File: src/rtl/ni_pkg.sv
// Shared types and defaults for the local-port network interface.
package ni_pkg;

  localparam int unsigned FLIT_W = 32;
  localparam int unsigned ADDR_W = 8;

  typedef logic [FLIT_W-1:0] flit_t;

  typedef enum logic {
    T_IDLE,
    T_SEND
  } tx_state_t;

  // Destination node address carried in the top bits of a flit
  function automatic logic [ADDR_W-1:0] get_dest(input flit_t f);
    return f[FLIT_W-1 -: ADDR_W];
  endfunction

endpackage

File: src/rtl/ni_rx_fifo.sv
// Synchronous first-word-fall-through FIFO; a push into a full FIFO without
// a same-cycle pop is dropped and flagged on ovf_c.
module ni_rx_fifo #(
  parameter int unsigned WIDTH = 32,
  parameter int unsigned DEPTH = 4
) (
  input  logic                       clk,
  input  logic                       rst,
  input  logic                       push_i,
  input  logic [WIDTH-1:0]           data_i,
  input  logic                       pop_i,
  output logic [WIDTH-1:0]           head_o,
  output logic                       full_o,
  output logic                       empty_o,
  output logic [$clog2(DEPTH+1)-1:0] count_o,
  output logic                       ovf_c
);
  import ni_pkg::*;

  localparam int unsigned PW = (DEPTH > 1) ? $clog2(DEPTH) : 1;
  localparam int unsigned CW = $clog2(DEPTH + 1);

  logic [WIDTH-1:0] mem_q [DEPTH];
  logic [WIDTH-1:0] mem_d [DEPTH];
  logic [PW-1:0]    wr_q, wr_d, rd_q, rd_d;
  logic [CW-1:0]    cnt_q, cnt_d;
  logic             do_push, do_pop;

  function automatic logic [PW-1:0] next_ptr(input logic [PW-1:0] p);
    return (p == PW'(DEPTH - 1)) ? '0 : p + PW'(1);
  endfunction

  assign full_o  = (cnt_q == CW'(DEPTH));
  assign empty_o = (cnt_q == '0);
  assign count_o = cnt_q;
  assign head_o  = mem_q[rd_q];
  assign do_pop  = pop_i & ~empty_o;
  assign do_push = push_i & (~full_o | do_pop);
  assign ovf_c   = push_i & full_o & ~do_pop;

  // Pointer, occupancy and storage update
  always_comb begin
    mem_d = mem_q;
    wr_d  = wr_q;
    rd_d  = rd_q;
    cnt_d = cnt_q;
    if (do_push) begin
      mem_d[wr_q] = data_i;
      wr_d        = next_ptr(wr_q);
    end
    if (do_pop) rd_d = next_ptr(rd_q);
    if (do_push && !do_pop)      cnt_d = cnt_q + CW'(1);
    else if (!do_push && do_pop) cnt_d = cnt_q - CW'(1);
  end

  // Control state, cleared on reset
  always_ff @(posedge clk or negedge rst) begin
    if (!rst) begin
      wr_q  <= '0;
      rd_q  <= '0;
      cnt_q <= '0;
    end else begin
      wr_q  <= wr_d;
      rd_q  <= rd_d;
      cnt_q <= cnt_d;
    end
  end

  // Storage array; contents are don't-care while empty
  always_ff @(posedge clk) begin
    mem_q <= mem_d;
  end

endmodule

File: src/rtl/ni_local_port.sv
// PE-side network interface for the router local port.
// TX: credit-gated, one-cycle-latency flit register. RX: buffered FIFO that
// returns one credit per consumed flit.
// Optional: define NI_DEST_CHECK_EN to reject RX flits not addressed to
// myaddr_i (adds misroute_o).
module ni_local_port #(
  parameter int unsigned FLIT_W     = 32,
  parameter int unsigned ADDR_W     = 8,
  parameter int unsigned TX_CREDITS = 4,
  parameter int unsigned RX_DEPTH   = 4
) (
  input  logic              clk,
  input  logic              rst,
  input  logic [ADDR_W-1:0] myaddr_i,
  input  logic [FLIT_W-1:0] pe_tx_data_i,
  input  logic              pe_tx_valid_i,
  output logic              pe_tx_ready_o,
  output logic [FLIT_W-1:0] local_o,
  output logic              valid_l_o,
  input  logic              credit_l_i,
  input  logic [FLIT_W-1:0] local_i,
  input  logic              valid_l_i,
  output logic              credit_l_o,
  output logic [FLIT_W-1:0] pe_rx_data_o,
  output logic              pe_rx_valid_o,
  input  logic              pe_rx_ready_i,
  output logic [1:0]        err_o
`ifdef NI_DEST_CHECK_EN
  ,
  output logic              misroute_o
`endif
);
  import ni_pkg::*;

  localparam int unsigned CW  = $clog2(TX_CREDITS + 1);
  localparam int unsigned PCW = $clog2(RX_DEPTH + 1);

  tx_state_t         state_q, state_d;
  logic [CW-1:0]     cred_q, cred_d;
  logic [FLIT_W-1:0] local_q, local_d;
  logic              cred_ovf_q, cred_ovf_d;
  logic              rx_ovf_q, rx_ovf_d;
  logic              credit_q, credit_d;
  logic              xfer_c, accept_c, pop_c, ovf_c, rx_empty_c, dest_ok_c;
  logic              rx_full_unused;
  logic [PCW-1:0]    rx_count_unused;

  assign pe_tx_ready_o = (cred_q != '0);
  assign xfer_c        = pe_tx_valid_i & pe_tx_ready_o;
  assign local_o       = local_q;
  assign valid_l_o     = (state_q == T_SEND);
  assign credit_l_o    = credit_q;
  assign err_o         = {rx_ovf_q, cred_ovf_q};
  assign pe_rx_valid_o = ~rx_empty_c;
  assign pop_c         = pe_rx_valid_o & pe_rx_ready_i;
  assign accept_c      = valid_l_i & dest_ok_c;

  // TX FSM: T_SEND marks the cycle a registered flit is on local_o
  always_comb begin
    state_d = state_q;
    local_d = local_q;
    case (state_q)
      T_IDLE:  if (xfer_c) state_d = T_SEND;
      T_SEND:  if (!xfer_c) state_d = T_IDLE;
      default: state_d = T_IDLE;
    endcase
    if (xfer_c) local_d = pe_tx_data_i;
  end

  // TX credit counter; a return into a full counter saturates and is flagged
  always_comb begin
    cred_d     = cred_q;
    cred_ovf_d = cred_ovf_q;
    case ({credit_l_i, xfer_c})
      2'b10: begin
        if (cred_q == CW'(TX_CREDITS)) cred_ovf_d = 1'b1;
        else                           cred_d     = cred_q + CW'(1);
      end
      2'b01:   cred_d = cred_q - CW'(1);
      default: cred_d = cred_q;
    endcase
  end

  ni_rx_fifo #(
    .WIDTH (FLIT_W),
    .DEPTH (RX_DEPTH)
  ) u_rx_fifo (
    .clk     (clk),
    .rst     (rst),
    .push_i  (accept_c),
    .data_i  (local_i),
    .pop_i   (pop_c),
    .head_o  (pe_rx_data_o),
    .full_o  (rx_full_unused),
    .empty_o (rx_empty_c),
    .count_o (rx_count_unused),
    .ovf_c   (ovf_c)
  );

  assign rx_ovf_d = rx_ovf_q | ovf_c;

`ifdef NI_DEST_CHECK_EN
  // Rejected flits still return their credit. Owed credits beyond the one
  // sent this cycle wait in pend_q; the router cannot have more than
  // RX_DEPTH outstanding, so pend_q never overflows.
  logic           mis_c, mis_q, mis_d;
  logic [PCW-1:0] pend_q, pend_d;
  logic [PCW:0]   owed_c;

  assign dest_ok_c  = (local_i[FLIT_W-1 -: ADDR_W] == myaddr_i);
  assign mis_c      = valid_l_i & ~dest_ok_c;
  assign misroute_o = mis_q;

  // Credit return merging pops, misroutes and deferred credits
  always_comb begin
    mis_d    = mis_q | mis_c;
    owed_c   = (PCW+1)'(pend_q) + (PCW+1)'(pop_c) + (PCW+1)'(mis_c);
    credit_d = (owed_c != '0);
    pend_d   = PCW'(owed_c - (PCW+1)'(credit_d));
  end

  // Misroute and deferred-credit state
  always_ff @(posedge clk or negedge rst) begin
    if (!rst) begin
      mis_q  <= 1'b0;
      pend_q <= '0;
    end else begin
      mis_q  <= mis_d;
      pend_q <= pend_d;
    end
  end
`else
  logic unused_addr;

  assign dest_ok_c   = 1'b1;
  assign unused_addr = ^myaddr_i;

  // One credit per popped flit
  always_comb begin
    credit_d = pop_c;
  end
`endif

  // Main state register
  always_ff @(posedge clk or negedge rst) begin
    if (!rst) begin
      state_q    <= T_IDLE;
      cred_q     <= CW'(TX_CREDITS);
      local_q    <= '0;
      cred_ovf_q <= 1'b0;
      rx_ovf_q   <= 1'b0;
      credit_q   <= 1'b0;
    end else begin
      state_q    <= state_d;
      cred_q     <= cred_d;
      local_q    <= local_d;
      cred_ovf_q <= cred_ovf_d;
      rx_ovf_q   <= rx_ovf_d;
      credit_q   <= credit_d;
    end
  end

endmodule

File: config.mk
export PLATFORM = asap7
export DESIGN_NAME = ni_local_port
export DESIGN_NICKNAME = d
export VERILOG_FILES = /design/src/rtl/ni_pkg.sv /design/src/rtl/ni_rx_fifo.sv /design/src/rtl/ni_local_port.sv
export SDC_FILE = /design/constraint.sdc
export NUM_CORES = 1
export LEC_CHECK = 0
export BUFFER_PORTS_ARGS = -buffer_cell BUFx2_ASAP7_75t_R
export CORE_MARGIN = 1
export CORE_UTILIZATION = 57
export CORNER = TC
export CTS_CLUSTER_SIZE = 28
export DETAILED_ROUTE_END_ITERATION = 6
export GPL_TIMING_DRIVEN = 0
export PLACE_DENSITY = 0.91
export SLEW_MARGIN = 20
export SYNTH_ARGS = -nofsm -noshare
export SYNTH_HDL_FRONTEND = slang
export SYNTH_SLANG_ARGS = --single-unit
export TNS_END_PERCENT = 100
File: constraint.sdc
# times in ps, capacitances in fF
create_clock -name clk -period 400 [get_ports clk]
set_input_delay 80 -clock clk [delete_from_list [all_inputs] [get_ports clk]]
set_output_delay 80 -clock clk [all_outputs]
set_load 10 [all_outputs]
File: asap7_excerpts/config.mk
# Excerpt of asap7/config.mk
# A value set with ?= is a default, which the design's own settings replace.
export DONT_USE_CELLS          = *x1p*_ASAP7* *xp*_ASAP7*
export DONT_USE_CELLS          += SDF* ICG*
export IO_PLACER_H             ?= M4
export IO_PLACER_V             ?= M5
export MIN_ROUTING_LAYER       ?= M2
export MIN_CLK_ROUTING_LAYER   ?= M4
export MAX_ROUTING_LAYER       ?= M7
File: asap7_excerpts/tech.lef
# Excerpt of asap7/lef/asap7_tech_1x_201209.lef
LAYER M1
  TYPE ROUTING ;
  DIRECTION VERTICAL ;
  PITCH 0.036 ;
  WIDTH 0.018 ;
END M1
LAYER M2
  TYPE ROUTING ;
  DIRECTION HORIZONTAL ;
  WIDTH 0.018 ;
  PITCH 0.045 0.036 ;
END M2
LAYER M3
  TYPE ROUTING ;
  DIRECTION VERTICAL ;
  PITCH 0.036 ;
  WIDTH 0.018 ;
END M3
LAYER M4
  TYPE ROUTING ;
  DIRECTION HORIZONTAL ;
  PITCH 0.048 ;
  WIDTH 0.024 ;
END M4
LAYER M5
  TYPE ROUTING ;
  DIRECTION VERTICAL ;
  PITCH 0.048 ;
  WIDTH 0.024 ;
END M5
LAYER M6
  TYPE ROUTING ;
  DIRECTION HORIZONTAL ;
  PITCH 0.064 ;
  WIDTH 0.032 ;
END M6
LAYER M7
  TYPE ROUTING ;
  DIRECTION VERTICAL ;
  PITCH 0.064 ;
  WIDTH 0.032 ;
  TYPE ROUTING ;
  DIRECTION VERTICAL ;
END M7
# Excerpt of asap7/lef/asap7sc7p5t_28_R_1x_220121a.lef
SITE asap7sc7p5t
  CLASS CORE ;
  SIZE 0.054 BY 0.270 ;
END asap7sc7p5t
File: asap7_excerpts/setRC.tcl
# Excerpt of asap7/setRC.tcl
# Resistance in kohm and capacitance in fF, per um of wire. Final timing uses extracted values instead.
set_layer_rc -layer M2 -resistance 4.62311E-02 -capacitance 1.84542E-01
set_layer_rc -layer M3 -resistance 3.63251E-02 -capacitance 1.53955E-01
set_layer_rc -layer M4 -resistance 2.03083E-02 -capacitance 1.89434E-01
set_layer_rc -layer M5 -resistance 1.93005E-02 -capacitance 1.71593E-01
set_layer_rc -layer M6 -resistance 1.18619E-02 -capacitance 1.76146E-01
set_layer_rc -layer M7 -resistance 1.25311E-02 -capacitance 1.47030E-01
set_wire_rc -signal -resistance 3.23151E-02 -capacitance 1.73323E-01
set_wire_rc -clock -resistance 5.13971E-02 -capacitance 1.44549E-01
File: asap7_excerpts/cells.lib
/* Excerpt of the cell library that the flow read, with its values unchanged. It holds, for a
   selection of cell families, the type with the most total area after synthesis (run 1). It also
   covers part of the worst setup path after layout (run 1). Delay tables are given for some arcs of
   that path, cut to the rows and columns near its slews and loads. All files have the units and
   conditions of the first. Everything else is left out. */
/* asap7/lib/NLDM/asap7sc7p5t_AO_RVT_TT_nldm_211120.lib.gz */
library (asap7sc7p5t_AO_RVT_TT_nldm_211120) {
  delay_model : table_lookup;
  capacitive_load_unit (1,ff);
  leakage_power_unit : "1pW";
  time_unit : "1ps";
  voltage_unit : "1V";
  nom_temperature : 25;
  nom_voltage : 0.7;
  operating_conditions (PVT_0P7V_25C) {
    process : 1;
    temperature : 25;
    voltage : 0.7;
  }
  lu_table_template (delay_template_7x7_x1) {
    variable_1 : input_net_transition;
    variable_2 : total_output_net_capacitance;
  }
  cell (AO21x1_ASAP7_75t_R) {
    area : 0.08748;
    leakage_power () {
      value : 121.333;
    }
    pin (Y) {
      direction : output;
      function : "(A1 * A2) + (B)";
      timing () {
        related_pin : "A2";
        timing_sense : positive_unate;
        timing_type : combinational;
        cell_fall (delay_template_7x7_x1) {
          index_1 ("5, 10, 20");
          index_2 ("1.44, 2.88, 5.76");
          values ( \
            "21.9158, 27.1458, 36.7926", \
            "23.341, 28.467, 38.1198", \
            "26.3504, 31.5679, 41.2373" \
          );
        }
      }
    }
    pin (A1) {
      direction : input;
      capacitance : 0.556025;
    }
    pin (A2) {
      direction : input;
      capacitance : 0.57002;
    }
    pin (B) {
      direction : input;
      capacitance : 0.570737;
    }
  }
}
/* asap7/lib/NLDM/asap7sc7p5t_INVBUF_RVT_TT_nldm_220122.lib.gz */
library (asap7sc7p5t_INVBUF_RVT_TT_nldm_211120) {
  lu_table_template (delay_template_7x7_x1) {
    variable_1 : input_net_transition;
    variable_2 : total_output_net_capacitance;
  }
  cell (BUFx3_ASAP7_75t_R) {
    area : 0.08748;
    pin (Y) {
      direction : output;
      function : "A";
      timing () {
        related_pin : "A";
        timing_sense : positive_unate;
        timing_type : combinational;
        cell_fall (delay_template_7x7_x1) {
          index_1 ("10, 20, 40");
          index_2 ("5.76, 11.52");
          values ( \
            "24.3236, 30.9962", \
            "27.9728, 34.4761", \
            "34.4179, 41.1153" \
          );
        }
      }
    }
    pin (A) {
      direction : input;
      capacitance : 0.62959;
    }
  }
  cell (BUFx6f_ASAP7_75t_R) {
    area : 0.1458;
    pin (Y) {
      direction : output;
      function : "A";
      timing () {
        related_pin : "A";
        timing_sense : positive_unate;
        timing_type : combinational;
        cell_fall (delay_template_7x7_x1) {
          index_1 ("20, 40, 80");
          index_2 ("2.88, 5.76, 11.52");
          values ( \
            "21.2604, 23.4789, 27.2467", \
            "27.2737, 29.6023, 33.501", \
            "35.5785, 38.1133, 42.1747" \
          );
        }
      }
    }
    pin (A) {
      direction : input;
      capacitance : 1.20287;
    }
  }
  cell (INVx1_ASAP7_75t_R) {
    area : 0.04374;
    leakage_power () {
      value : 51.1588;
    }
    pin (Y) {
      direction : output;
      function : "!A";
    }
    pin (A) {
      direction : input;
      capacitance : 0.619928;
    }
  }
}
/* asap7/lib/NLDM/asap7sc7p5t_OA_RVT_TT_nldm_211120.lib.gz */
library (asap7sc7p5t_OA_RVT_TT_nldm_211120) {
  lu_table_template (delay_template_7x7_x1) {
    variable_1 : input_net_transition;
    variable_2 : total_output_net_capacitance;
  }
  cell (OA21x2_ASAP7_75t_R) {
    area : 0.10206;
    pin (Y) {
      direction : output;
      function : "(A1 * B) + (A2 * B)";
      timing () {
        related_pin : "A2";
        timing_sense : positive_unate;
        timing_type : combinational;
        cell_fall (delay_template_7x7_x1) {
          index_1 ("20, 40");
          index_2 ("1.44, 2.88, 5.76");
          values ( \
            "28.2634, 31.7266, 37.4671", \
            "34.282, 37.7652, 43.53" \
          );
        }
      }
    }
    pin (A1) {
      direction : input;
      capacitance : 0.554684;
    }
    pin (A2) {
      direction : input;
      capacitance : 0.584891;
    }
    pin (B) {
      direction : input;
      capacitance : 0.572654;
    }
  }
}
/* asap7/lib/NLDM/asap7sc7p5t_SEQ_RVT_TT_nldm_220123.lib */
library (asap7sc7p5t_SEQ_RVT_TT_nldm_220123) {
  lu_table_template (delay_template_7x7) {
    variable_1 : input_net_transition;
    variable_2 : total_output_net_capacitance;
  }
  cell (DFFASRHQNx1_ASAP7_75t_R) {
    area : 0.37908;
    pin (QN) {
      direction : output;
      function : "IQN";
      timing () {
        related_pin : "CLK";
        timing_sense : non_unate;
        timing_type : rising_edge;
        cell_fall (delay_template_7x7) {
          index_1 ("10, 20");
          index_2 ("2.88, 5.76, 11.52");
          values ( \
            "68.9454, 82.3745, 103.994", \
            "72.3062, 85.7377, 107.359" \
          );
        }
      }
    }
    pin (CLK) {
      direction : input;
      capacitance : 0.462899;
    }
    pin (D) {
      direction : input;
      capacitance : 0.561679;
    }
    pin (RESETN) {
      direction : input;
      capacitance : 0.73979;
    }
    pin (SETN) {
      direction : input;
      capacitance : 1.07945;
    }
    ff (IQN,IQNN) {
      clear : "!SETN";
      clocked_on : "CLK";
      next_state : "!D";
      preset : "!RESETN";
    }
  }
  cell (DFFHQNx1_ASAP7_75t_R) {
    area : 0.2916;
    leakage_power () {
      value : 229.737;
    }
    pin (QN) {
      direction : output;
      function : "IQN";
    }
    pin (CLK) {
      direction : input;
      capacitance : 0.474736;
    }
    pin (D) {
      direction : input;
      capacitance : 0.558822;
    }
    ff (IQN,IQNN) {
      clocked_on : "CLK";
      next_state : "!D";
    }
  }
}
/* asap7/lib/NLDM/asap7sc7p5t_SIMPLE_RVT_TT_nldm_211120.lib.gz */
library (asap7sc7p5t_SIMPLE_RVT_TT_nldm_211120) {
  cell (NAND2x1_ASAP7_75t_R) {
    area : 0.08748;
    leakage_power () {
      value : 91.2355;
    }
    pin (Y) {
      direction : output;
      function : "(!A) + (!B)";
    }
    pin (A) {
      direction : input;
      capacitance : 0.990183;
    }
    pin (B) {
      direction : input;
      capacitance : 0.990331;
    }
  }
  cell (NOR2x1_ASAP7_75t_R) {
    area : 0.08748;
    leakage_power () {
      value : 82.0628;
    }
    pin (Y) {
      direction : output;
      function : "(!A * !B)";
    }
    pin (A) {
      direction : input;
      capacitance : 1.00136;
    }
    pin (B) {
      direction : input;
      capacitance : 1.01718;
    }
  }
}
Yosys cells after proc, flatten, opt, wreduce, memory -nomap -nowiden
Cells that the tools add are included.
Widths: inputs -> output; s select.
{"block": "totals", "ff_bits": 174, "input_bits": 78, "out_inout_bits": 70, "wordCells": 66}
{"block": "op_classes", "add_sub_neg": 6, "n_lt_le_gt_ge": 3, "n_eq_ne": 7, "mux": 13, "n_bitwise": 13, "n_reduce_logical": 11}
{"cell": "$bwmux 128", "n": 1}
{"cell": "$mux 32", "n": 3}
{"cell": "$bmux 32 s2", "n": 1}
{"cell": "$demux 32 s2", "n": 1}
{"cell": "$mux 3", "n": 3}
{"cell": "$add 3x1->3 const B", "n": 2}
{"cell": "$and 1x1->1", "n": 6}
{"cell": "$eq 2x2->1 const B", "n": 3}
{"cell": "$eq 3x3->1 const B", "n": 2}
{"cell": "$ge 3x3->1 const B", "n": 2}
{"cell": "$not 2->3", "n": 2}
{"cell": "$pmux 3 s2", "n": 1}
{"cell": "$sub 3x1->3 const B", "n": 2}
{"cell": "$add 2x1->2 const B", "n": 2}
{"cell": "$mux 2", "n": 2}
{"cell": "$reduce_and 2->1", "n": 2}
{"cell": "$reduce_bool 2->1", "n": 2}
{"cell": "$logic_and 1x1->1", "n": 3}
{"cell": "$logic_not 3->1", "n": 1}
{"cell": "$lt 3x1->1 const B", "n": 1}
{"cell": "$not 1->1", "n": 3}
{"cell": "$reduce_bool 3->1", "n": 1}
{"cell": "$eq 2x1->1 const B", "n": 1}
{"cell": "$logic_not 1->1", "n": 2}
{"cell": "other kinds (3)", "n": 4}

Depth between registers and ports, before layout
Gate-level depths: netlist (run 1).
{"block": "logic_depth", "ltp_word": 10, "ltp_mapped": 9, "mapped_depth_nobuf": 8}

Hierarchy
A second synthesis (run 1) with hierarchy kept.
{"block": "hier_totals", "cells_unflattened": 908, "area_unflattened_um2": 120.766}
{"mod": "ni_rx_fifo", "instances": 1, "cells_each": 726, "area_each_um2": 94.289, "seq_area_each_um2": 39.978}
{"mod": "ni_local_port", "instances": 1, "cells_each": 182, "area_each_um2": 26.477, "seq_area_each_um2": 14.784}

Least setup slack after synthesis (run 1)
No wires, ideal clock.
{"block": "synth_path", "path_kind": "reg2reg", "startpoint": "reg u_rx_fifo.cnt_q[0] (netlist: u_rx_fifo.count_o[0])", "endpoint": "reg u_rx_fifo.cnt_q[2] (netlist: u_rx_fifo.count_o[2])", "setup_ps": 27.2, "arrival_ps": 287.2, "path_slack_ps": 85.5, "path_stages_with_launch": 10, "path_buffers": 1, "cell_sequence": "DFFASRHQNx1 -> AND3x4 -> INVx3 -> AO21x1 -> BUFx6f -> FAx1 -> INVx1 -> OR4x1 -> OA21x2 -> XOR2x1"}
{"block": "synth_between", "elab_chain_cells": 9}
{"item": "start: declaration", "line": "ni_rx_fifo.sv:26", "rtl": "logic [CW-1:0] cnt_q, cnt_d;"}
{"item": "start signal: assignment", "line": "ni_rx_fifo.sv:65", "rtl": "cnt_q <= cnt_d;"}
{"item": "$logic_not 3->1 (*)", "line": "ni_rx_fifo.sv:34", "rtl": "assign empty_o = (cnt_q == '0);"}
{"item": "$not 1->1 (*)", "line": "ni_local_port.sv:54", "rtl": "assign pe_rx_valid_o = ~rx_empty_c;"}
{"item": "via pe_rx_valid_o", "line": "ni_local_port.sv:25", "rtl": "output logic pe_rx_valid_o,"}
{"item": "$and 1x1->1", "line": "ni_local_port.sv:55", "rtl": "assign pop_c = pe_rx_valid_o & pe_rx_ready_i;"}
{"item": "$and 1x1->1 (*)", "line": "ni_rx_fifo.sv:37", "rtl": "assign do_pop = pop_i & ~empty_o;"}
{"item": "$or 1x1->1", "line": "ni_rx_fifo.sv:38", "rtl": "assign do_push = push_i & (~full_o | do_pop);"}
{"item": "$and 1x1->1", "line": "ni_rx_fifo.sv:38"}
{"item": "$logic_not 1->1", "line": "ni_rx_fifo.sv:53", "rtl": "else if (!do_push && do_pop) cnt_d = cnt_q - CW'(1);"}
{"item": "$logic_and 1x1->1", "line": "ni_rx_fifo.sv:53"}
{"item": "$reduce_bool 2->1 (no source line)"}
Mark *: on every way through the listed nets, which the timed path passes. The rest lies on a longest branch. The select of a mux whose other input is x is not followed.
A chain may end at the register's enable or synchronous reset.

Worst setup path in the final report (run 1)
{"block": "layout_path", "startpoint": "reg u_rx_fifo.rd_q[0]", "endpoint": "out pe_rx_data_o[2]"}
{"block": "layout_between", "elab_chain_cells": 4}
{"item": "start: declaration", "line": "ni_rx_fifo.sv:25", "rtl": "logic [PW-1:0] wr_q, wr_d, rd_q, rd_d;"}
{"item": "start signal: assignment", "line": "ni_rx_fifo.sv:64", "rtl": "rd_q <= rd_d;"}
{"item": "$not 2->3 (implied by the code)", "line": "ni_rx_fifo.sv:36", "rtl": "assign head_o = mem_q[rd_q];"}
{"item": "$bmux 32 s2", "line": "ni_rx_fifo.sv:36"}
{"item": "$mux 32 (implied by the code) (2 in a row)", "line": "ni_rx_fifo.sv:36"}
{"item": "end: declaration", "line": "ni_local_port.sv:24", "rtl": "output logic [FLIT_W-1:0] pe_rx_data_o,"}
Every way passes these cells. The select of a mux whose other input is x is not followed.

Cells and area after synthesis (run 1), for the excerpt's cell types
{"lib_cell": "DFFHQNx1", "n": 128, "total_area_um2": 37.325}
{"lib_cell": "DFFASRHQNx1", "n": 46, "total_area_um2": 17.438}
{"lib_cell": "AO21x1", "n": 122, "total_area_um2": 10.673}
{"lib_cell": "NOR2x1", "n": 96, "total_area_um2": 8.398}
{"lib_cell": "INVx1", "n": 145, "total_area_um2": 6.342}
{"lib_cell": "NAND2x1", "n": 71, "total_area_um2": 6.211}
{"lib_cell": "OA21x2", "n": 36, "total_area_um2": 3.674}
{"lib_cell": "BUFx6f", "n": 19, "total_area_um2": 2.770}
{"lib_cell": "BUFx3", "n": 10, "total_area_um2": 0.875}
{"lib_cell": "types not in the excerpt (23)", "n": 247, "total_area_um2": 26.084}
{"lib_cell": "total", "n": 920, "total_area_um2": 119.789}

Slew, load and delay along the final worst setup path (run 1)
With extracted wires. A load is pins plus wire; the timer also models wire resistance, so a delay can differ from the table's value at that load.
{"block": "layout_launch", "path_kind": "reg2out", "launch_clk_at_ps": 84.4}
{"lib_cell": "DFFASRHQNx1", "arc": "CLK to QN", "edge_in_out": "rise to fall", "wire_delay_in_ps": 0.0, "input_slew_ps": 17.4, "output_load_fF": 5.07, "arc_delay_ps": 81.5, "t_out_ps": 165.9}
{"lib_cell": "BUFx6f", "arc": "A to Y", "edge_in_out": "fall to fall", "wire_delay_in_ps": 0.2, "input_slew_ps": 54.5, "output_load_fF": 9.25, "arc_delay_ps": 34.5, "t_out_ps": 200.6}
{"lib_cell": "BUFx3", "arc": "A to Y", "edge_in_out": "fall to fall", "wire_delay_in_ps": 1.4, "input_slew_ps": 18.4, "output_load_fF": 8.91, "arc_delay_ps": 30.0, "t_out_ps": 232.1}
{"lib_cell": "OA21x2", "arc": "A2 to Y", "edge_in_out": "fall to fall", "wire_delay_in_ps": 2.3, "input_slew_ps": 27.2, "output_load_fF": 0.93, "arc_delay_ps": 29.2, "t_out_ps": 263.6}
{"lib_cell": "AO21x1", "arc": "A2 to Y", "edge_in_out": "fall to fall", "wire_delay_in_ps": 0.1, "input_slew_ps": 9.7, "output_load_fF": 2.16, "arc_delay_ps": 25.6, "t_out_ps": 289.3}
{"lib_cell": "BUFx6f", "arc": "A to Y", "edge_in_out": "fall to fall", "wire_delay_in_ps": 0.5, "input_slew_ps": 20.3, "output_load_fF": 10.22, "arc_delay_ps": 26.0, "t_out_ps": 315.8}
{"block": "layout_path_end", "arrival_ps": 316.8, "required_ps": 320.0, "path_slack_ps": 3.2}

==> results of run 1 <==
[power groups by stage]
stage,combinational [uW],clock (uW),sequential (uW)
floorplan,1700,0,1130
global placement,1990,0,1140
detailed placement,2010,0,1150
CTS,2050,417,1130
global route,2250,433,1140
finish,2180,417,1130
[Yosys cell counts (10+ instances only)]
| cell | instances |
|---|---|
| INVx1 | 145 |
| AND3x1 | 67 |
| BUFx2 | 27 |
| NOR2x1 | 96 |
| DFFASRHQNx1 | 46 |
| AO21x1 | 122 |
| OA211x2 | 38 |
| AO21x2 | 73 |
| BUFx3 | 10 |
| NAND2x1 | 71 |
| DFFHQNx1 | 128 |
| BUFx6f | 19 |
| OA21x2 | 36 |
[timing repair]
| item | CTS | global route |
|---|---|---|
| setup endpoints to repair | 32 | 32 |
| gates cloned | 0 | 1 |
| gates resized for setup | 33 | 77 |
| endpoints found under the hold margin | 0 | 0 |
[cells by family (layout without fill, tap and decap cells)]
family | count (synthesis) | in the layout | share of synthesized area
compound gates | 273 | 273 | 0.223
simple gates | 252 | 252 | 0.190
buf+inv | 212 | 384 | 0.119
flops | 174 | 174 | 0.457
xor+xnor | 7 | 7 | 0.00962
fa+ha+maj | 1 | 1 | 0.00170
other cells | 1 | 46 | 0.000365
[area by class of cell]
cell class	instances	area, sq um	share of cell area
Buffer	66	8.78	0.0612
Tap cell	106	3.09	0.0215
Clock inverter	15	2.16	0.0150
Clock buffer	17	3.37	0.0235
Multi-Input combinational cell	533	50.8	0.354
Tie cell	46	2.01	0.0140
Inverter	146	6.42	0.0447
Timing Repair Buffer	140	12.1	0.0843
Sequential cell	174	54.8	0.382
[flip-flops by register name, indices dropped and copies added, names as in the netlist]
register and flops:
cred_q 3, u_rx_fifo.mem_q 128, local_o 32, u_rx_fifo.count_o 3
u_rx_fifo.rd_q 2, credit_l_o 1, cred_ovf_q 1, rx_ovf_q 1
valid_l_o 1, u_rx_fifo.wr_q 2
[routing by layer]
| metal | vias up | share of wire |
|---|---|---|
| M7 | - | 0 |
| M6 | 0 | 0 |
| M5 | 0 | 0.027 |
| M1 | 3304 | - |
| M3 | 661 | 0.49 |
| M4 | 88 | 0.15 |
| M2 | 4525 | 0.33 |
[path summary, 6_finish.rpt]
path / start / slack (ps) / to / depth (start not counted)
max in group asynchronous: rst / 283 / cred_q[2] / 1
worst max register to register: u_rx_fifo.count_o[0] / 92 / u_rx_fifo.count_o[2] / 9
worst min-delay path: pe_tx_data_i[1] / 12 / local_o[1] / 2
worst min register to register: rx_ovf_q / 56 / rx_ovf_q / 1
min in group asynchronous: rst / 31 / cred_ovf_q / 1
worst max-delay path: u_rx_fifo.rd_q[0] / 3 / pe_rx_data_o[2] / 5
[through the flow]
step / total power, uW / setup TNS (ps) / worst slack [ps] / cells / utilization
after floorplan: 2820 / 0 / 85.5 / 965 / -
after global placement: 3130 / 0 / 69.7 / 1210 / 0.654
after detailed placement: 3160 / 0 / 66.3 / 1210 / 0.654
after CTS: 3600 / 0 / 0.184 / 1242 / 0.684
after global routing: 3820 / -151 / -7.47 / 1243 / 0.695
final: 3730 / 0 / 3.21 / 1243 / 0.695
[worst register-to-register path, stage by stage, from the launching register on]
cell         delay (ps)
DFFASRHQNx1          85
AND3x4               42
INVx3                 9
AO21x1               23
BUFx6f               20
FAx1                 25
INVx1                14
OR4x1                38
OA21x2               20
XOR2x1               11
==> out/metrics.yaml, run 1 <==
clock_network:
  clk_pin_slew_ps: 20
  clkLatencyLatePin_ps: 86
  clockRootBuffer: "BUFx4"
  clock_path_buffers: 2
  hold_buffers: 0
  cts_setup_buffers: 0
  cts_buffers: 17
  cts_tree: "done"
  ctsHtreeMaxLevel: 4
  cts_sinks: 174
cells_and_area:
  final_cell_mix: "INVx1, DFFHQNx1, AO21x1"
  final_common_cell: "INVx1"
  finalNetCount: 1203
  design_area_sq_um: 143
  drive_above_1_share: 0.352
  n_antenna_cell: 0
  fillerInstances: 911
  syn2layout_area_growth_pct: 19.7
placement:
  place_congestion: 0.572
  hpwlAfterDp_um: 1760
  placed_area_sq_um: 135
  numPortBuffers: 139
floorplanning:
  initial_core_util: 0.581
  die_x_um: 16.5
  dieArea_sq_um: 272
  rows: 53
  fp.dieH_um: 16.5
  num_io_pins: 148
  core-area_sq_um: 206
grt:
  grt_pass1_wl_um: 3900
  use_m4: 0.0482
  grt.overflow.total: 0
  grt_pass1_vias: 8081
  busiest_layer: "M2"
  m3_usage: 0.227
  globalRouteTotalUtil: 0.114
  grt_start_max_net_pins: 47
  use_m2: 0.253
drt:
  avgRoutedWirePerCell_um: 2.02
  via_count: 8578
  viasPerCell: 6.90
  firstDrtPassIters: 4
  antenna_left: 0
  drt_wl_total_um: 2510
  wl_m4_um: 376
  wirelength_m2_um: 838
  wl_m3_um: 1230
  drt_iter0_drc: 249
  drcViolationCount: 0
power_and_ir_drop:
  swShare: 0.435
  p_int_uw: 2110
  peakVddDrop_mv: 8.53
  combinationalPowerShare: 0.585
  clkPwrFrac: 0.112
  powerDensity_nw_per_um2: 26000
  power_switching_uw: 1620
  p_leak_uw: 0.118
  power_frac_seq: 0.303
synthesis:
  avgSynthCellArea_sq_um: 0.130
  synth.distinct_cells: 32
  ys_ff_latch: 174
  synth_top_area_frac: 0.312
  synthTopCellsByArea: "DFFHQNx1, DFFASRHQNx1, AO21x1, NOR2x1, AO21x2"
  async_flop_share: 0.264
  synthFlopType: "DFFHQNx1"
  syn-cell-area_sq_um: 120
  ys_seq_area_frac: 0.457
  ys_warn_count: 1
  synthesis.instances: 920
  yosysTopAreaCell: "DFFHQNx1"
worst_hold_path:
  min_path_type: "primary input to flip-flop"
worst_setup_path:
  cp-end-kind: "output port"
  start_kind: "flip-flop"
  crit_fanout: 10
  critPathTopFamily: "buffers and inverters"
  critical_path_required_ps: 320
  cpMostUsedCell: "BUFx6f"
  crit_slowest_cell: "DFFASRHQNx1"
  critical_path_buf_inv_count: 3
  crit_path_max_incr_delay_ps: 82
  crit_arrival_ps: 317
  cp_cell_sequence: "BUFx6f > BUFx3 > OA21x2 > AO21x1 > BUFx6f"
  crit_type: "flip-flop to output port"
sta:
  rsz0062_at_grt: "yes"
  fin_crit_sh: 0.992
  worst_pin_slew_ps: 217
  finalHoldViolations: 0
  setup_viol: 0
  whs_ps: 12.1
  finClkSkew_ps: 5.67
  fmax_mhz: 2520
  layout_min_cycle_time_ps: 397
  maxSlewViolCount: 0
  max-slew-margin-rel: 0.321
status:
  status: "completed"
run:
  maxCapViolations: 0
Note: power is estimated with default switching activity, not from simulation.
==> run 2, diff against run 1 <==
Settings changed: CORE_UTILIZATION 57 to 58, CTS_CLUSTER_DIAMETER from default to 8, PLACE_DENSITY 0.91 to 0.93, SYNTH_HIERARCHICAL from default to 1, SYNTH_MINIMUM_KEEP_SIZE from default to 0.
==> run 2 against run 1 <==
- final area up 1.4%
- combinational power down 2%
- setup slack better by 4.0 ps
- maximum frequency up 1.0%
- global-route usage up 0.69 points
- flip-flop and latch count unchanged
- critical path type unchanged
==> out/metrics.yaml, run 2 <==
worst_setup_path:
  r2r_start: "u_rx_fifo/count_o[1]"
  critical_path_buf_inv_count: 3  # unchanged
  start_kind: "flip-flop"
  critPathTopFamily: "buffers and inverters"
  crit_type: "flip-flop to output port"
  cp_cell_sequence: "INVx1 > BUFx3 > OA211x2 > AO21x1 > BUFx6f"
  crit_slowest_cell: "DFFASRHQNx1"
  r2r_end: "u_rx_fifo/mem_q[13]"
  crit_arrival_ps: 313  # -4 ps
  cp-end-kind: "output port"
  reg2reg_depth: 9  # unchanged
  critical_path_required_ps: 320  # about the same
  crit_fanout: 10  # unchanged
  crit_path_max_incr_delay_ps: 62  # -20 ps
  r2r_setup_slack_ps: 11  # -80 ps
sta:
  fmax_mhz: 2550  # +1.0%
  layout_min_cycle_time_ps: 393  # -4.01 ps
  fin_crit_sh: 0.982  # -0.0100
  finClkSkew_ps: 8.00  # +2.33 ps
  maxSlewViolCount: 0  # unchanged
  finalHoldViolations: 0  # unchanged
  setup_viol: 0  # unchanged
  rsz0062_at_grt: "yes"
  worst_pin_slew_ps: 211  # -6.23 ps
  whs_ps: 14.9  # +2.89 ps
  max-slew-margin-rel: 0.340  # +0.0195
  fin_setup_tns_ps: 0  # unchanged
synthesis:
  synthFlopType: "DFFHQNx1"
  yosysMostFrequentCell: "AO21x1"
  synthTopCellsByArea: "DFFHQNx1, DFFASRHQNx1, AO21x1, AOI21x1, AO21x2"
  synth_top_area_frac: 0.309  # -0.00252
  syn-cell-area_sq_um: 121  # +0.82%
  ys_warn_count: 33  # +32
  async_flop_share: 0.264  # unchanged
  ys_ff_latch: 174  # unchanged
  avgSynthCellArea_sq_um: 0.133  # +2.1%
  yosysTopAreaCell: "DFFHQNx1"
  ys_seq_area_frac: 0.453  # -0.00370
  synth.distinct_cells: 33  # +3.1%
  yosys-top-cells-count: "AO21x1, DFFHQNx1, INVx1"
  synthesis.instances: 908  # -1.3%
worst_hold_path:
  whs_endpoint: "local_o[18]"
  min-delay-start: "pe_tx_data_i[18]"
  whs_path_depth: 2  # unchanged
  min_path_type: "primary input to flip-flop"
drt:
  antenna_left: 0  # unchanged
  drt_iter0_drc: 230  # -7.6%
  wl_m4_um: 361  # -4.0%
  viasPerCell: 7.43  # +7.6%
  wl_m3_um: 1380  # +12%
  drcViolationCount: 0  # unchanged
  firstDrtPassIters: 4  # unchanged
  wirelength_m2_um: 874  # +4.3%
  drt_wl_total_um: 2720  # +8.4%
  avgRoutedWirePerCell_um: 2.20  # +8.8%
  via_count: 9194  # +7.2%
clock_network:
  cts_sinks: 174  # unchanged
  clk_pin_slew_ps: 19  # about the same
  clock_path_buffers: 2  # unchanged
  cts_buffers: 17  # unchanged
  cts_tree: "done"
  clkLatencyLatePin_ps: 87  # +2 ps
  ctsHtreeMaxLevel: 4  # unchanged
  clockRootBuffer: "BUFx4"
floorplanning:
  dieArea_sq_um: 270  # -0.81%
  initial_core_util: 0.588  # +0.00694
  rows: 53  # unchanged
  die_x_um: 16.4  # -0.41%
  core-area_sq_um: 206  # -0.37%
  fp.dieH_um: 16.4  # -0.41%
  num_io_pins: 148  # unchanged
power_and_ir_drop:
  p_leak_uw: 0.119  # +0.37%
  total_power_uw: 3730  # +0.13%
  peakVddDrop_mv: 8.58  # +0.60%
  powerDensity_nw_per_um2: 25700  # -1.2%
cells_and_area:
  final_common_cell: "AO21x1"
  largest_register_ffs: 128  # unchanged
  final_cell_mix: "AO21x1, BUFx2, DFFHQNx1"
  syn2layout_area_growth_pct: 20.4
  final_core_util: 0.707  # +0.0120
  drive_above_1_share: 0.360  # +0.00862
  n_antenna_cell: 0  # unchanged
  fillerInstances: 871  # -4.4%
  finalNetCount: 1197  # -0.50%
  top_register: "u_rx_fifo/mem_q"
run:
  maxCapViolations: 0  # unchanged
grt:
  grt.overflow.total: 0  # unchanged
  grt_pass1_wl_um: 4130  # +6.0%
  grt_pass1_vias: 8472  # +4.8%
  grt_start_max_net_pins: 47  # unchanged
  globalRouteTotalUtil: 0.121  # +0.00694
status:
  status: "completed"
placement:
  numPortBuffers: 139  # unchanged
  place_congestion: 0.583  # +1.9%
  hpwlAfterDp_um: 1870  # +6.3%
[run 2: cell types whose count changed in the layout (fill, tap and decap cells not counted), sizes merged, moves of 3 or more]
cell   change
OA211      -4
NAND2     -40
OA21       +3
OR3       +35
AND2       +3
INV       -37
BUF       +25
AND4       +4
AND3      -27
NOR2      -61
AOI21     +97
[run 2: where the power goes]
part           total [uW]  internal, uW  switching [uW]
clock network         462           261             201
registers            1140           972             171
logic                2130           894            1230
[run 2: logic make-up (layout without fill, tap and decap cells)]
group,after synthesis,in the layout,share of synthesized area
XOR/XNOR,6,6,0.00809
buffers and inverters,191,371,0.103
AND/OR/NAND/NOR,167,167,0.124
AO/OA/AOI/OAI,368,368,0.311
flip-flops,174,174,0.453
other,2,46,0.000724
[run 2: worst max-delay path by stage]
stage / startpoint / end / slack [ps] / cells past startpoint
6_report: u_rx_fifo/rd_q[1] / pe_rx_data_o[14] / 7 / 5
5_1_grt: u_rx_fifo/rd_q[0] / pe_rx_data_o[31] / -3 / 6
4_1_cts: u_rx_fifo/rd_q[0] / pe_rx_data_o[11] / -4 / 5
3_5_place_dp: u_rx_fifo/count_o[1] / u_rx_fifo/mem_q[7] / 31 / 9
3_3_place_gp: u_rx_fifo/count_o[2] / u_rx_fifo/mem_q[17] / 37 / 9
2_1_floorplan: u_rx_fifo/count_o[0] / u_rx_fifo/mem_q[10] / 22 / 10
[run 2: layout make-up]
class	count	area (sq um)	share of cell area
Clock inverter	8	1.20	0.00822
Tie cell	46	2.01	0.0138
Buffer	76	8.38	0.0577
Clock buffer	24	4.84	0.0333
Sequential cell	174	54.8	0.377
Tap cell	106	3.09	0.0213
Inverter	115	5.13	0.0353
Timing Repair Buffer	148	12.5	0.0859
Multi-Input combinational cell	541	53.5	0.368
[run 2: per-stage QoR]
step / cells / cell area, sq um / setup WS, ps
5_1_grt: 1238 / 145 / -2.94
6_report: 1238 / 145 / 7.22
2_1_floorplan: 952 / 123 / 21.7
3_5_place_dp: 1197 / 136 / 31.1
4_1_cts: 1230 / 143 / -4.40
3_3_place_gp: 1197 / 136 / 36.7
[run 2: repair_timing]
action,4_1_cts,5_1_grt
endpoints found under the setup margin,32,33
setup buffers,1,5
gates cloned,0,3
hold buffers,0,0
resized for setup,32,65
[run 2: metal layers]
layer	vias to the layer above	global-route usage	share of wire
M4	104	0.0418	0.13
M7	-	0	0
M6	0	0	0
M2	4869	0.260	0.32
M1	3418	-	-
M5	0	0.0355	0.038
M3	803	0.252	0.51
==> run 3, diff against run 2 <==
Settings changed: CORE_UTILIZATION 58 to 50, HOLD_SLACK_MARGIN from default to 8.0, PLACE_DENSITY 0.93 to 0.83.
==> run 3 against run 2 <==
- critical path depth is 1 higher
- via count is 3.1% lower
- non-clock buffer count is 1 lower
- register-to-register slack better by 2 ps
- utilization is 9.9 points lower
- combinational power is 2% lower
- critical path type unchanged
- largest power group unchanged
- highest routed layer unchanged
==> out/metrics.yaml, run 3 (synthesis gave the netlist of run 2 again) <==
clock_network:
  clockRootBuffer: "BUFx4"
  clock_path_buffers: 2  # unchanged
  cts_sinks: 174  # unchanged
  cts_buffers: 17  # unchanged
  clk_pin_slew_ps: 21  # +3 ps
  hold_buffers: 0  # unchanged
  clkLatencyLatePin_ps: 87  # about the same
  cts_tree: "done"
  ctsHtreeMaxLevel: 4  # unchanged
power_and_ir_drop:
  powerDensity_nw_per_um2: 25100  # -2.2%
  peakVddDrop_mv: 11.6  # +36%
  p_leak_uw: 0.116  # -2.3%
floorplanning:
  fp.dieH_um: 17.5  # +6.8%
  rows: 57  # +7.5%
  die_x_um: 17.5  # +6.8%
  core-area_sq_um: 239  # +16%
  initial_core_util: 0.506  # -0.0812
  dieArea_sq_um: 308  # +14%
  num_io_pins: 148  # unchanged
sta:
  max-slew-margin-rel: 0.342  # +0.00105
  maxSlewViolCount: 0  # unchanged
  finalHoldViolations: 0  # unchanged
  layout_min_cycle_time_ps: 396  # +3.11 ps
  whs_ps: 14.0  # -0.920 ps
  worst_slack_ps: 4.11  # -3.11 ps
  setup_viol: 0  # unchanged
  fin_crit_sh: 0.990  # +0.00778
  finClkSkew_ps: 6.34  # -1.65 ps
  fmax_mhz: 2530  # -0.79%
  worst_pin_slew_ps: 211  # -0.336 ps
worst_setup_path:
  crit_path_max_incr_delay_ps: 62  # about the same
  crit_arrival_ps: 316  # +3 ps
  crit_slowest_cell: "DFFASRHQNx1"
  r2r_setup_slack_ps: 14  # +2 ps
  critical_path_required_ps: 320  # about the same
  crit_type: "flip-flop to output port"
  start_kind: "flip-flop"
  cp-end-kind: "output port"
  cp_cell_sequence: "BUFx6f > BUFx6f > BUFx4f > OA211x2 > AO21x1 > BUFx4f"
  crit_fanout: 10  # unchanged
cells_and_area:
  finalNetCount: 1196  # -0.084%
  top_register: "u_rx_fifo/mem_q"
  final_common_cell: "AO21x1"
  largest_register_ffs: 128  # unchanged
  syn2layout_area_growth_pct: 20.2
  fillerInstances: 1196  # +37%
  n_antenna_cell: 0  # unchanged
  drive_above_1_share: 0.360  # -0.000565
  design_area_sq_um: 145  # -0.16%
  final_cell_mix: "AO21x1, BUFx2, DFFHQNx1"
grt:
  grt_start_max_net_pins: 47  # unchanged
  grt_pass1_vias: 8121  # -4.1%
  grt.overflow.total: 0  # unchanged
  globalRouteTotalUtil: 0.103  # -0.0176
  grt_pass1_wl_um: 4060  # -1.7%
drt:
  via_count: 8913  # -3.1%
  drt_iter0_drc: 237  # +3.0%
  firstDrtPassIters: 4  # unchanged
  avgRoutedWirePerCell_um: 2.11  # -4.1%
  viasPerCell: 7.16  # -3.6%
  drt_wl_total_um: 2630  # -3.5%
  antenna_left: 0  # unchanged
  drcViolationCount: 0  # unchanged
placement:
  place_congestion: 0.571  # -2.0%
  pre_cts_ws_ps: 30.9  # -0.212 ps
  numPortBuffers: 139  # unchanged
  placed_area_sq_um: 136  # +0.17%
  hpwlAfterDp_um: 1880  # +0.55%
status:
  status: "completed"
run:
  maxCapViolations: 0  # unchanged
worst_hold_path:
  min_path_type: "primary input to flip-flop"
-- run 3: changes by cell type in the layout (fill, tap and decap cells not counted), sizes merged --
cell and delta:
CKINVDC +5, INV +1, BUF -7
-- run 3: stage by stage --
step	utilization	TNS (ps)	power (uW)	instances
3_5_place_dp	0.571	0	3120	1205
5_1_grt	0.609	-28.7	3740	1245
3_3_place_gp	0.571	0	3100	1205
2_1_floorplan	-	0	2780	952
6_report	0.609	0	3650	1245
4_1_cts	0.601	-25.7	3570	1238
-- run 3: cell type report --
class                   count  area (sq um)  share of cell area
multi-input cells         541          53.5               0.368
plain buffers              76          8.18              0.0564
repair buffers            147          11.9              0.0822
well taps                 114          3.32              0.0229
clock buffers              18          3.44              0.0237
flip-flops and latches    174          54.8               0.377
tie cells                  46          2.01              0.0139
inverters                 115          5.13              0.0354
clock inverters            14          2.90              0.0200
-- run 3: power breakdown --
| part | internal, uW | switching [uW] |
|---|---|---|
| clock | 199 | 221 |
| combinational | 871 | 1220 |
| sequential | 970 | 166 |
-- run 3: critical path, delay by kind of cell (launching register included) --
family	cells	cell delay, ps
flip-flops	1	62
buffers and inverters	4	103
AO/OA/AOI/OAI	2	60
-- run 3: routing by layer --
metal / part of all wire / global-route usage / wire (um) / up-vias
M1: - / - / - / 3416
M2: 0.36 / 0.238 / 957 / 4758
M3: 0.48 / 0.203 / 1260 / 643
M4: 0.12 / 0.0335 / 314 / 96
M5: 0.035 / 0.0313 / 92 / 0
M6: 0 / 0 / 0 / 0
M7: 0 / 0 / 0 / -
-- run 3: worst paths after layout --
kind	startpoint	endpoint	cells after the start
max	u_rx_fifo/rd_q[0]	pe_rx_data_o[17]	6
min	pe_tx_data_i[18]	local_o[18]	2
max reg2reg	u_rx_fifo/count_o[1]	u_rx_fifo/mem_q[18]	9
min reg2reg	u_rx_fifo/mem_q[28]	u_rx_fifo/mem_q[28]	2
max in group asynchronous	rst	cred_q[2]	1
min in group asynchronous	rst	u_rx_fifo/count_o[1]	1
-- run 3: what timing repair did --
item,CTS,global route
gates resized for setup,38,45
setup buffers,1,5
setup endpoints to repair,32,33
endpoints found under the hold margin,0,0
cloned,0,2
